--- config.mk ---
export PLATFORM = ihp-sg13g2
export DESIGN_NAME = binary_decoder_stream
export DESIGN_NICKNAME = d
export VERILOG_FILES = /design/src/rtl/decoder_pkg.sv /design/src/rtl/decoder_fifo.sv /design/src/rtl/binary_decoder_stream.sv
export SDC_FILE = /design/constraint.sdc
export NUM_CORES = 1
export LEC_CHECK = 0
export BUFFER_PORTS_ARGS = -buffer_cell sg13g2_buf_2
export CORE_UTILIZATION = 44
export CTS_CLUSTER_DIAMETER = 30
export DETAILED_ROUTE_END_ITERATION = 12
export PLACE_DENSITY = 0.72
export RECOVER_POWER = 25
export SLEW_MARGIN = 20
export SYNTH_ARGS = -nofsm -noshare
export SYNTH_HDL_FRONTEND = slang
export SYNTH_SLANG_ARGS = --single-unit
--- constraint.sdc ---
create_clock -name clk -period 1.4 [get_ports clk]
set_input_delay 0.07 -clock clk [delete_from_list [all_inputs] [get_ports clk]]
set_output_delay 0.07 -clock clk [all_outputs]
set_load 0.05 [all_outputs]
--- src/rtl/decoder_pkg.sv ---
// Shared widths, FIFO entry layout and the one-hot decode helper for the select-line regenerator.
`timescale 1ns/1ps
package decoder_pkg;

  localparam int unsigned DEFAULT_IN_W  = 4;
  localparam int unsigned DEFAULT_OUT_W = 1 << DEFAULT_IN_W;

  typedef struct packed {
    logic                    en;
    logic [DEFAULT_IN_W-1:0] code;
  } entry_t;

  // One-hot word with bit[code] set, or all-zero when the code was disabled.
  function automatic logic [DEFAULT_OUT_W-1:0] onehot_decode(input logic en,
                                                             input logic [DEFAULT_IN_W-1:0] code);
    onehot_decode = '0;
    if (en) onehot_decode[code] = 1'b1;
  endfunction

endpackage

--- src/rtl/decoder_fifo.sv ---
// Small synchronous FIFO holding {enable, code} entries ahead of the decoder.
`timescale 1ns/1ps
module decoder_fifo #(
  parameter int unsigned DEPTH = 2,
  parameter int unsigned W     = 5
) (
  input  logic         clk,
  input  logic         rst_n,
  input  logic         push,
  input  logic         pop,
  input  logic [W-1:0] wdata,
  output logic [W-1:0] rdata,
  output logic         full,
  output logic         empty
);

  localparam int unsigned AW = (DEPTH > 1) ? $clog2(DEPTH) : 1;
  localparam int unsigned CW = $clog2(DEPTH) + 1;

  logic [W-1:0]  mem [DEPTH];
  logic [AW-1:0] wr_ptr;
  logic [AW-1:0] rd_ptr;
  logic [CW-1:0] count;
  logic          do_push;
  logic          do_pop;

  assign full    = (count == CW'(DEPTH));
  assign empty   = (count == '0);
  assign do_push = push && !full;
  assign do_pop  = pop && !empty;
  assign rdata   = mem[rd_ptr];

  // Storage needs no reset: nothing reads it until count says it is valid.
  always_ff @(posedge clk) begin
    if (do_push) mem[wr_ptr] <= wdata;
  end

  // Pointers wrap naturally because DEPTH is a power of two.
  always_ff @(posedge clk or negedge rst_n) begin
    if (!rst_n) begin
      wr_ptr <= '0;
      rd_ptr <= '0;
      count  <= '0;
    end else begin
      if (do_push) wr_ptr <= AW'(wr_ptr + 1'b1);
      if (do_pop)  rd_ptr <= AW'(rd_ptr + 1'b1);
      case ({do_push, do_pop})
        2'b10:   count <= CW'(count + 1'b1);
        2'b01:   count <= CW'(count - 1'b1);
        default: count <= count;
      endcase
    end
  end

endmodule

--- src/rtl/binary_decoder_stream.sv ---
// Streaming binary-to-one-hot decoder: FIFO-buffered codes, decode at the head, saturating delivery count.
`timescale 1ns/1ps
module binary_decoder_stream
  import decoder_pkg::*;
#(
  parameter int unsigned IN_W  = DEFAULT_IN_W,
  parameter int unsigned OUT_W = 1 << IN_W,
  parameter int unsigned DEPTH = 2,
  parameter int unsigned CNT_W = 16
) (
  input  logic             clk,
  input  logic             rst_n,
  input  logic             enable,
  input  logic             in_valid,
  output logic             in_ready,
  input  logic [IN_W-1:0]  binary_in,
  output logic             out_valid,
  input  logic             out_ready,
  output logic [OUT_W-1:0] decoder_out,
  output logic [CNT_W-1:0] delivered_cnt
);

  localparam int unsigned EW = IN_W + 1;

  logic          full;
  logic          empty;
  logic          push;
  logic          pop;
  logic [EW-1:0] head;
  logic [OUT_W-1:0] decoded;

  assign in_ready  = !full;
  assign out_valid = !empty;
  assign push      = in_valid && in_ready;
  assign pop       = out_valid && out_ready;

  decoder_fifo #(
    .DEPTH (DEPTH),
    .W     (EW)
  ) u_fifo (
    .clk   (clk),
    .rst_n (rst_n),
    .push  (push),
    .pop   (pop),
    .wdata ({enable, binary_in}),
    .rdata (head),
    .full  (full),
    .empty (empty)
  );

  // Shared helper for the standard width; generic shift for other builds.
  generate
    if (IN_W == DEFAULT_IN_W) begin : g_pkg_decode
      entry_t head_entry;
      assign head_entry = entry_t'(head);
      assign decoded    = onehot_decode(head_entry.en, head_entry.code);
    end else begin : g_gen_decode
      assign decoded = head[IN_W] ? (OUT_W'(1) << head[IN_W-1:0]) : '0;
    end
  endgenerate

  assign decoder_out = out_valid ? decoded : '0;

  // Counts every delivered word, including disabled all-zero ones; sticks at all-ones.
  always_ff @(posedge clk or negedge rst_n) begin
    if (!rst_n) begin
      delivered_cnt <= '0;
    end else if (pop && (delivered_cnt != '1)) begin
      delivered_cnt <= CNT_W'(delivered_cnt + 1'b1);
    end
  end

endmodule

==> key figures, run 1 <==
Synth
  • Yosys cell types: 24
  • Commonest cells post-synth: dfrbpq_1 (30), nor2_1 (20), mux2_1 (14)
  • Synth Flop Type: dfrbpq_1
  • #FFs+latches synth: 30
  • Synth top area share: 0.5308
  • Synth Instances: 161
  • Mean Syn Cell Area: 17.20 µm²
  • Syn. warnings: 1
  • Largest cells by area after synthesis: dfrbpq_1 (53%), mux2_1 (9.2%), nor2_1 (5.2%), xnor2_1 (3.7%), nor2b_1 (3.6%)
  • Count leader, synth: dfrbpq_1
  • Leading area contributor after synthesis: dfrbpq_1
  • Seq/Total Area, Yosys: 0.5308
  • Post-Synthesis Cell Area: 2769 µm²

Placement
  • Post-Place Cells: 213
  • Placed Area: 3221 µm²
  • Hpwl dp: 3.763 mm
  • # port buffers: 42
  • Gpl congestion: 0.4881

STA
  • RSZ-0062 raised after global routing: no
  • Final Cycle Share: 0.8738
  • Fmax: 0.8175 GHz
  • Max transition margin: 0.8676
  • Clock skew: 0.003125 ns
  • Total negative slack: 0 ns
  • Tmin final: 1.223 ns
  • Max-fanout violation count: 0
  • Endpoints failing setup: 0
  • Final Hold Viols: 0
  • Pins Over Slew Limit: 0
  • Least-Margin Pin Slew: 0.3321 ns

GRT
  • Initial antenna violation count: 0
  • GR peak layer: Metal2
  • GRT Residual Overflow: 0
  • Total GRT Usage: 0.05647
  • Metal2 Use GR: 0.1385
  • Grt Metal3 use: 0.09269
  • Vias in the first global route: 1353
  • Largest net degree at the start of global routing: 9
  • Routing usage on Metal4: 0
  • Global-route wire length before repair: 7.905 mm

Power
  • Psw: 0.9796 mW
  • Switch share: 0.3087
  • Power share of the combinational group: 0.320
  • Reg power frac: 0.543
  • Internal Power: 2.194 mW
  • Pwr/cell area: 944.4 nW/µm²
  • Worst vdd ir: 6007 µV
  • Leakage: 177.3 nW
  • Clk pwr share: 0.137

Critical path
  • Crit. End Element: output port
  • Worst path arrival time: 1.15 ns
  • Startpoint types: flip-flop
  • Crit-path leading delay family: buffers and inverters
  • Critical Path RT: 1.33 ns
  • CP max-delay cell: dfrbpq_1
  • Max stage delay on crit path: 0.25 ns
  • Critical-path cell list: buf_1, nor2b_1, a22oi_1, nor2_1, buf_2
  • WP buf/inv: 2
  • Worst-path maximum fanout: 6
  • Class of the most critical setup path: flip-flop to output port

Floorplanning
  • Die area: 13070 µm²
  • Chip width: 114.3 µm
  • Die Span Y: 114.3 µm
  • Starting Density: 0.4652
  • Boundary pin count: 43
  • Tapcells: 0
  • Row cnt: 20
  • Core area: 5951 µm²

Status
  • Outcome: finished clean

Clock tree
  • TritonCTS Sinks: 30
  • Max Root-Sink Buffers: 2
  • CTS tree: done
  • Post-CTS sizing: 0
  • Clock slew at reported path FFs: 0.04 ns
  • # hold bufs at CTS: 0
  • CTS Buf Count: 9
  • Root Buffer: buf_4
  • Setup repair bufs after CTS: 0
  • Skew-Pair Late Insertion Delay: 0.22 ns
  • CTS HTree Levels: 3

Cells and area
  • # diodes: 0
  • Nets: 233
  • Area growth, synth to finish: 21.36%
  • Share of cells above drive strength 1: 0.2321
  • Final Non-Filler Cells: 224
  • Fin area: 3360 µm²

Routing
  • Avg WL per Cell: 21.48 µm
  • Antenna Nets Post-Route: 0
  • First-pass DRT Iterations: 4
  • Total number of vias: 1239
  • Initial DRC count: 78
  • Via/cell ratio: 5.531
  • Drt total wl: 4.811 mm
  • DRC viols: 0

Worst hold path
  • Worst hold path class: input pin to flip-flop

Job
  • Max cap viols: 0
## metal layers
metal | up-vias | wire (µm)
Metal1 | 685 | -
Metal2 | 550 | 2543
Metal5 | - | 0
Metal4 | 0 | 18
Metal3 | 4 | 2249
## registers in the layout, summed over array words and instances (netlist names)
signal,count
u_fifo.count,2
u_fifo.rd_ptr,1
u_fifo.mem,10
delivered_cnt,16
u_fifo.wr_ptr,1
## worst reg2reg max path: cells and delay by family (launching register included)
family | cells | stage delay (ns)
flops | 1 | 0.22
simple gates | 4 | 0.84
## layout by cell type, fill, tap and decap left out, drive strengths merged, types with 6 or more instances in the layout
cell | synthesis | layout
dfrbpq | 30 | 30
tiehi | 1 | 10
inv | 8 | 10
o21ai | 8 | 8
nand3 | 10 | 10
mux2 | 14 | 14
buf | 4 | 56
xnor2 | 7 | 7
a21oi | 10 | 10
nor2 | 20 | 20
nor2b | 11 | 11
nand2 | 11 | 11
nand4 | 6 | 6
## cell type report
type,instances,area [µm²]
repair buffers,47,415.5
tie cells,10,72.58
clock buffers,9,130.6
clock inverters,2,10.89
multi-input cells,118,1217
flip-flops and latches,30,1470
inverters,8,43.55
fillers,340,2591
## worst paths after layout
check	from	end	slack [ns]	cells after the start
max	u_fifo.rd_ptr$_DFFE_PN0P_	decoder_out[1]	0.18	5
min	out_ready	u_fifo.count[1]$_DFFE_PN0P_	0.03	2
max reg2reg	delivered_cnt[2]$_DFFE_PN0P_	delivered_cnt[12]$_DFFE_PN0P_	0.23	4
min reg2reg	u_fifo.wr_ptr$_DFFE_PN0P_	u_fifo.wr_ptr$_DFFE_PN0P_	0.30	1
max in group asynchronous	rst_n	delivered_cnt[14]$_DFFE_PN0P_	0.99	2
min in group asynchronous	rst_n	delivered_cnt[5]$_DFFE_PN0P_	0.12	1
## power by group through the flow
stage | logic [mW] | clock network, mW | registers [mW]
after CTS | 1.03 | 0.453 | 1.72
after floorplan | 0.627 | 0 | 1.85
after global routing | 1.12 | 0.486 | 1.75
after detailed placement | 1.01 | 0 | 1.74
final | 1.02 | 0.436 | 1.72
after global placement | 1.02 | 0 | 1.73
## per-stage QoR
step / setup slack [ns] / util / hold WS, ns / total power, mW
after floorplan: 0.1748 / - / 0.1515 / 2.482
after global placement: 0.2982 / 0.5412 / 0.2594 / 2.746
after detailed placement: 0.2355 / 0.5412 / 0.2532 / 2.754
after CTS: 0.1564 / 0.5649 / 0.02174 / 3.202
after global routing: 0.006766 / 0.5646 / 0.02785 / 3.358
final: 0.1767 / 0.5646 / 0.03055 / 3.173
## kinds of logic after synthesis
logic type	synth area share
simple gates	0.2405
flops	0.5308
compound gates	0.07074
mux	0.09175
buf+inv	0.02687
xor+xnor	0.03670
other cells	0.002621
No activity file was read; power rests on OpenSTA's default activity.
==> inputs of run 2 (changes only) <==
==> constraint.sdc (replaced) <==
create_clock -name clk -period 1.4 [get_ports clk]
set_input_delay 0.14 -clock clk [delete_from_list [all_inputs] [get_ports clk]]
set_output_delay 0.14 -clock clk [all_outputs]
set_load 0.05 [all_outputs]
==> run 2 against run 1 <==
Net effect:
- critical path depth is the same
- non-clock buffer count is the same
- via count grew 1.3%
- die area is the same
- worst setup slack lost 0.016 ns
- flip-flop and latch count is the same
- power grew 0.44%
- wire length grew 0.29%
- utilization grew 0.18 points
- critical endpoint is now decoder_out[14]
==> key figures, run 2 (synthesized netlist as in run 1, its figures left out) <==
STA
  • Final Hold Viols: 0 (unchanged)
  • Max transition margin: 0.8679 (about the same)
  • Clock skew: 0.002999 ns (-0.0001259 ns)
  • Fmax: 0.8070 GHz (-1.3%)
  • Tmin final: 1.239 ns (+0.01587 ns)
  • RSZ-0062 raised after global routing: yes
  • Final Cycle Share: 0.8851 (+0.01133)
  • Pins Over Slew Limit: 0 (unchanged)
  • Least-Margin Pin Slew: 0.3312 ns (-0.0008931 ns)
  • Max-fanout violation count: 0 (unchanged)
  • Fin worst setup slack: 0.1609 ns (-0.01587 ns)
  • Endpoints failing setup: 0 (unchanged)

Cells and area
  • Nets: 233 (unchanged)
  • Fillers: 339 (-0.29%)
  • Fin area: 3371 µm² (+0.32%)
  • Top flop regs: delivered_cnt (16), u_fifo.mem (10), u_fifo.count (2)
  • Share of cells above drive strength 1: 0.2411 (+0.008929)
  • Area growth, synth to finish: 21.76%
  • Core Util, Final: 0.5665 (+0.001829)
  • Multi-input logic area: 1221 µm² (+0.30%)
  • Largest Register: delivered_cnt
  • Register area: 1471 µm² (+0.12%)
  • Most frequent cells in the layout: buf_2 (40), dfrbpq_1 (29), nor2_1 (20)
  • Final Non-Filler Cells: 224 (unchanged)
  • Max reg flops: 16 (unchanged)
  • Leading cell type in the layout, fill and taps excluded: buf_2
  • # diodes: 0 (unchanged)

GRT
  • Largest net degree at the start of global routing: 9 (unchanged)
  • Total GRT Usage: 0.05647 (unchanged)
  • Metal2 Use GR: 0.1385 (unchanged)
  • Grt Metal3 use: 0.09269 (unchanged)
  • Global-route wire length before repair: 7.905 mm (unchanged)
  • GR peak layer: Metal2
  • Vias in the first global route: 1353 (unchanged)
  • Routing usage on Metal4: 0 (unchanged)
  • Initial antenna violation count: 0 (unchanged)
  • GRT Residual Overflow: 0 (unchanged)

Critical path
  • Critical Path Stages: 5 (unchanged)
  • Critical Path RT: 1.26 ns (-0.07 ns)
  • WP buf/inv: 1 (-1)
  • Critical-path cell list: or2_1, nor2b_1, nand2_1, nor2_1, buf_2
  • Max stage delay on crit path: 0.24 ns (about the same)
  • Crit. End Element: output port
  • Worst reg2reg path depth: 4 (unchanged)
  • Worst-path maximum fanout: 7 (+1)
  • Startpoint types: flip-flop
  • CP max-delay cell: dfrbpq_1
  • Crit-path leading delay family: simple AND/OR/NAND/NOR gates
  • Worst path arrival time: 1.10 ns (-0.05 ns)
  • Class of the most critical setup path: flip-flop to output port

Routing
  • Drt total wl: 4.825 mm (+0.29%)
  • First-pass DRT Iterations: 4 (unchanged)
  • Avg WL per Cell: 21.54 µm (+0.29%)
  • Wire length on Metal2: 2.531 mm (-0.47%)
  • Metal4 Routed Length: 21 µm (+17%)
  • DRC viols: 0 (unchanged)
  • Antenna Nets Post-Route: 0 (unchanged)
  • Via/cell ratio: 5.603 (+1.3%)
  • Initial DRC count: 71 (-9.0%)
  • Total number of vias: 1255 (+1.3%)
  • Metal3 routed WL: 2.273 mm (+1.1%)

Power
  • Worst vdd ir: 6007 µV (about the same)
  • Psw: 0.9843 mW (+0.48%)
  • Switch share: 0.3088 (about the same)
  • Clk pwr share: 0.137 (about the same)
  • Leakage: 177.2 nW (about the same)
  • Pwr/cell area: 945.5 nW/µm² (+0.12%)
  • Internal Power: 2.203 mW (+0.42%)
  • Power share of the combinational group: 0.321 (about the same)
  • Reg power frac: 0.542 (about the same)

Worst hold path
  • Cells on Worst Hold Path: 2 (unchanged)
  • Worst hold path class: input pin to flip-flop

Clock tree
  • TritonCTS Sinks: 30 (unchanged)
  • Skew-Pair Late Insertion Delay: 0.22 ns (about the same)
  • Root Buffer: buf_4
  • Max Root-Sink Buffers: 2 (unchanged)
  • CTS Buf Count: 9 (unchanged)
  • Clock slew at reported path FFs: 0.04 ns (about the same)
  • CTS HTree Levels: 3 (unchanged)
  • CTS tree: done

Floorplanning
  • Tapcells: 0 (unchanged)
  • Core area: 5951 µm² (unchanged)
  • Boundary pin count: 43 (unchanged)
  • Chip width: 114.3 µm (unchanged)
  • Starting Density: 0.4652 (unchanged)
  • Die area: 13070 µm² (unchanged)
  • Row cnt: 20 (unchanged)
  • Die Span Y: 114.3 µm (unchanged)

Placement
  • Post-Place Cells: 213 (unchanged)
  • Gpl congestion: 0.4881 (unchanged)
  • # port buffers: 42 (unchanged)
  • Placed Area: 3221 µm² (unchanged)
  • Pre-CTS WS: 0.2355 ns (unchanged)
  • Hpwl dp: 3.763 mm (unchanged)

Job
  • Max cap viols: 0 (unchanged)

Status
  • Outcome: finished clean
[run 2: cell count changes in the layout (fill, tap and decap cells not counted)]
cell      change
buf_2         -1
buf_4         +1
dfrbpq_1      -1
dfrbpq_2      +1
nor2b_1       -1
nor2b_2       +1
[run 2: path summary, 6_finish.rpt]
path                                                   start                            end  slack [ns]
worst max-delay path             u_fifo.count[0]$_DFFE_PN0P_                decoder_out[14]        0.16
worst min-delay path                               out_ready    u_fifo.count[1]$_DFFE_PN0P_        0.10
worst max register to register  delivered_cnt[2]$_DFFE_PN0P_  delivered_cnt[12]$_DFFE_PN0P_        0.23
worst min register to register     u_fifo.wr_ptr$_DFFE_PN0P_      u_fifo.wr_ptr$_DFFE_PN0P_        0.30
max in group asynchronous                              rst_n  delivered_cnt[14]$_DFFE_PN0P_        0.92
min in group asynchronous                              rst_n   delivered_cnt[5]$_DFFE_PN0P_        0.19
[run 2: timing repair]
item / in CTS / in global routing
setup endpoints to repair: 0 / 9
setup buffers: 0 / 0
hold buffers: 0 / 0
hold endpoints to repair: 0 / 0
resized for setup: 0 / 3
[run 2: power by group through the flow]
| stage | combinational [mW] | clock, mW | sequential [mW] |
|---|---|---|---|
| 2_1_floorplan | 0.627 | 0 | 1.85 |
| 3_5_place_dp | 1.01 | 0 | 1.74 |
| 4_1_cts | 1.03 | 0.453 | 1.72 |
| 6_report | 1.02 | 0.437 | 1.73 |
| 3_3_place_gp | 1.02 | 0 | 1.73 |
| 5_1_grt | 1.13 | 0.486 | 1.76 |
[run 2: cell type report]
type,count,area share
inverters,8,0.01292
clock inverters,2,0.003229
clock buffers,9,0.03875
multi-input cells,118,0.3622
tie cells,10,0.02153
flip-flops and latches,30,0.4365
repair buffers,47,0.1249
[run 2: worst register-to-register path, stage by stage, from the launching register on]
cell      delay [ns]
dfrbpq_1        0.22
nand4_1         0.25
nor4_1          0.34
nand4_1         0.17
nor2b_1         0.09
[run 2: stage by stage]
stage | setup TNS (ns) | hold slack, ns | total power [mW]
after floorplan | 0 | 0.2215 | 2.482
after global placement | 0 | 0.2845 | 2.746
after detailed placement | 0 | 0.2898 | 2.754
after CTS | 0 | 0.09174 | 3.202
after global routing | -0.0003476 | 0.09785 | 3.369
final | 0 | 0.1003 | 3.187
[run 2: per-layer routing]
layer | vias up | part of all wire
Metal2 | 564 | 0.52
Metal4 | 0 | 0.0044
Metal5 | - | 0
Metal3 | 6 | 0.47
Metal1 | 685 | -
==> inputs of run 3 (changes only) <==
PLACE_DENSITY = 0.75   (was 0.72)
clock period = 1.11 ns   (was 1.4 ns; I/O delays follow)
==> run 3 against run 2 <==
Net effect:
- the run now ends with negative setup slack unresolved
- global-route usage grew 0.85 points
- via count grew 11%
- hold slack lost 0.013 ns
- register-to-register slack lost 0.18 ns
- die area is the same
- clock-buffer cell count grew 5
- critical endpoint is now decoder_out[12]
- largest power group unchanged
==> key figures, run 3 (synthesized netlist as in run 1, its figures left out) <==
Floorplanning
  • Row cnt: 20 (unchanged)
  • Die area: 13070 µm² (unchanged)
  • Starting Density: 0.4652 (unchanged)
  • Chip width: 114.3 µm (unchanged)
  • Die Span Y: 114.3 µm (unchanged)
  • Tapcells: 0 (unchanged)
  • Core area: 5951 µm² (unchanged)
  • Boundary pin count: 43 (unchanged)

Critical path
  • Worst path arrival time: 1.06 ns (-0.04 ns)
  • Worst reg2reg path depth: 6 (+2)
  • Critical Path RT: 1.00 ns (-0.26 ns)
  • Class of the most critical setup path: flip-flop to output port
  • Worst-path maximum fanout: 5 (-2)
  • Crit. End Element: output port
  • Startpoint types: flip-flop

STA
  • Final Cycle Share: 1.056
  • Total negative slack: -0.7792 ns (-0.7792 ns)
  • Tmin final: 1.172 ns
  • Least-Margin Pin Slew: 0.2661 ns (-0.06509 ns)
  • Final Hold Viols: 0 (unchanged)
  • Endpoints failing setup: 16 (+16)
  • Pins Over Slew Limit: 0 (unchanged)
  • Fin worst setup slack: -0.06190 ns (-0.2228 ns)
  • Clock skew: 0.006910 ns (+0.003911 ns)
  • RSZ-0062 raised after global routing: yes
  • Max transition margin: 0.8939 (+0.02596)
  • Fmax: 0.8533 GHz
  • Max-fanout violation count: 0 (unchanged)

Power
  • Pwr/cell area: 1145 nW/µm² (+21%)
  • Leakage: 156.9 nW (-11%)
  • Tot Pwr: 4.562 mW (+43%)
  • Worst vdd ir: 5953 µV (-0.91%)

Clock tree
  • Clock slew at reported path FFs: 0.04 ns (about the same)
  • CTS Buf Count: 9 (unchanged)
  • CTS tree: done
  • TritonCTS Sinks: 30 (unchanged)
  • Max Root-Sink Buffers: 2 (unchanged)
  • CTS HTree Levels: 3 (unchanged)
  • Skew-Pair Late Insertion Delay: 0.22 ns (about the same)
  • # hold bufs at CTS: 0 (unchanged)
  • Root Buffer: buf_4

Status
  • Outcome: complete, but fails checks
  • Failing checks: negative setup slack

Cells and area
  • Area growth, synth to finish: 43.84%
  • Multi-input logic area: 1315 µm² (+7.7%)
  • Most frequent cells in the layout: buf_2 (31), buf_1 (26), buf_8 (17)
  • Core Util, Final: 0.6692 (+0.1027)
  • Fillers: 285 (-16%)
  • Top flop regs: delivered_cnt (16), u_fifo.mem (10), u_fifo.count (2)
  • Register area: 1495 µm² (+1.6%)
  • Leading cell type in the layout, fill and taps excluded: buf_2
  • Largest Register: delivered_cnt
  • Share of cells above drive strength 1: 0.3976 (+0.1566)
  • Max reg flops: 16 (unchanged)
  • Nets: 258 (+11%)
  • # diodes: 0 (unchanged)

Routing
  • Avg WL per Cell: 22.89 µm (+6.2%)
  • Total number of vias: 1393 (+11%)
  • Via/cell ratio: 5.484 (-2.1%)
  • DRC viols: 0 (unchanged)
  • Drt total wl: 5.813 mm (+20%)
  • Antenna Nets Post-Route: 0 (unchanged)
  • Initial DRC count: 55 (-23%)
  • First-pass DRT Iterations: 4 (unchanged)

Worst hold path
  • Worst hold path class: input pin to flip-flop
  • Cells on Worst Hold Path: 2 (unchanged)

GRT
  • Largest net degree at the start of global routing: 9 (unchanged)
  • Total GRT Usage: 0.06493 (+0.008458)
  • GRT Residual Overflow: 0 (unchanged)
  • Initial antenna violation count: 0 (unchanged)
  • Vias in the first global route: 1345 (-0.59%)
  • Global-route wire length before repair: 8.848 mm (+12%)

Placement
  • Gpl congestion: 0.4728 (-3.1%)
  • # port buffers: 42 (unchanged)
  • Hpwl dp: 3.965 mm (+5.4%)

Job
  • Max cap viols: 0 (unchanged)
## run 3: final timing paths
check | endpoint | slack (ns) | start
worst max-delay path | decoder_out[12] | -0.06 | u_fifo.rd_ptr$_DFFE_PN0P_
max in group asynchronous | u_fifo.count[0]$_DFFE_PN0P_ | 0.66 | rst_n
worst min-delay path | u_fifo.mem[1][1]$_DFFE_PP_ | 0.09 | binary_in[1]
min in group asynchronous | delivered_cnt[5]$_DFFE_PN0P_ | 0.18 | rst_n
worst min register to register | delivered_cnt[10]$_DFFE_PN0P_ | 0.29 | delivered_cnt[10]$_DFFE_PN0P_
worst max register to register | delivered_cnt[10]$_DFFE_PN0P_ | 0.05 | delivered_cnt[0]$_DFFE_PN0P_
## run 3: critical path, cell delays in order (launching register included)
cell	delay (ns)
dfrbpq_2	0.20
nand2b_1	0.10
o21ai_1	0.17
nand2_2	0.16
nor2_2	0.10
buf_8	0.11
## run 3: area by class of cell
class                   count  share of cell area
clock buffers              14             0.04191
flip-flops and latches     30              0.3754
repair buffers             72              0.2205
clock inverters             2            0.002733
inverters                   8             0.01093
multi-input cells         118              0.3303
tie cells                  10             0.01822
## run 3: metal layers
| metal | up-vias | track usage | wire length (µm) |
|---|---|---|---|
| Metal1 | 744 | - | - |
| Metal2 | 628 | 0.1899 | 3499 |
| Metal3 | 18 | 0.08305 | 2191 |
| Metal4 | 3 | 0 | 102 |
| Metal5 | - | 0 | 20 |
## run 3: timing repair
| item | 4_1_cts | 5_1_grt |
|---|---|---|
| pin swaps | 16 | 14 |
| gates resized for setup | 54 | 2 |
| endpoints found under the hold margin | 0 | 0 |
| setup buffers | 8 | 9 |
| setup endpoints to repair | 17 | 27 |
## run 3: power breakdown
group / internal (mW) / switching [mW]
combinational: 0.783 / 0.953
clock: 0.352 / 0.278
sequential: 1.99 / 0.205
## run 3: metrics by stage
step	setup slack, ns	std cells	area [µm²]	hold slack (ns)
6_report	-0.06190	254	3983	0.08769
5_1_grt	-0.1790	254	3983	0.05905
4_1_cts	-0.05603	245	3888	0.07692
3_5_place_dp	-0.0008678	221	3326	0.2756
3_3_place_gp	0.06370	221	3326	0.2782
2_1_floorplan	-0.07317	170	2879	0.1925
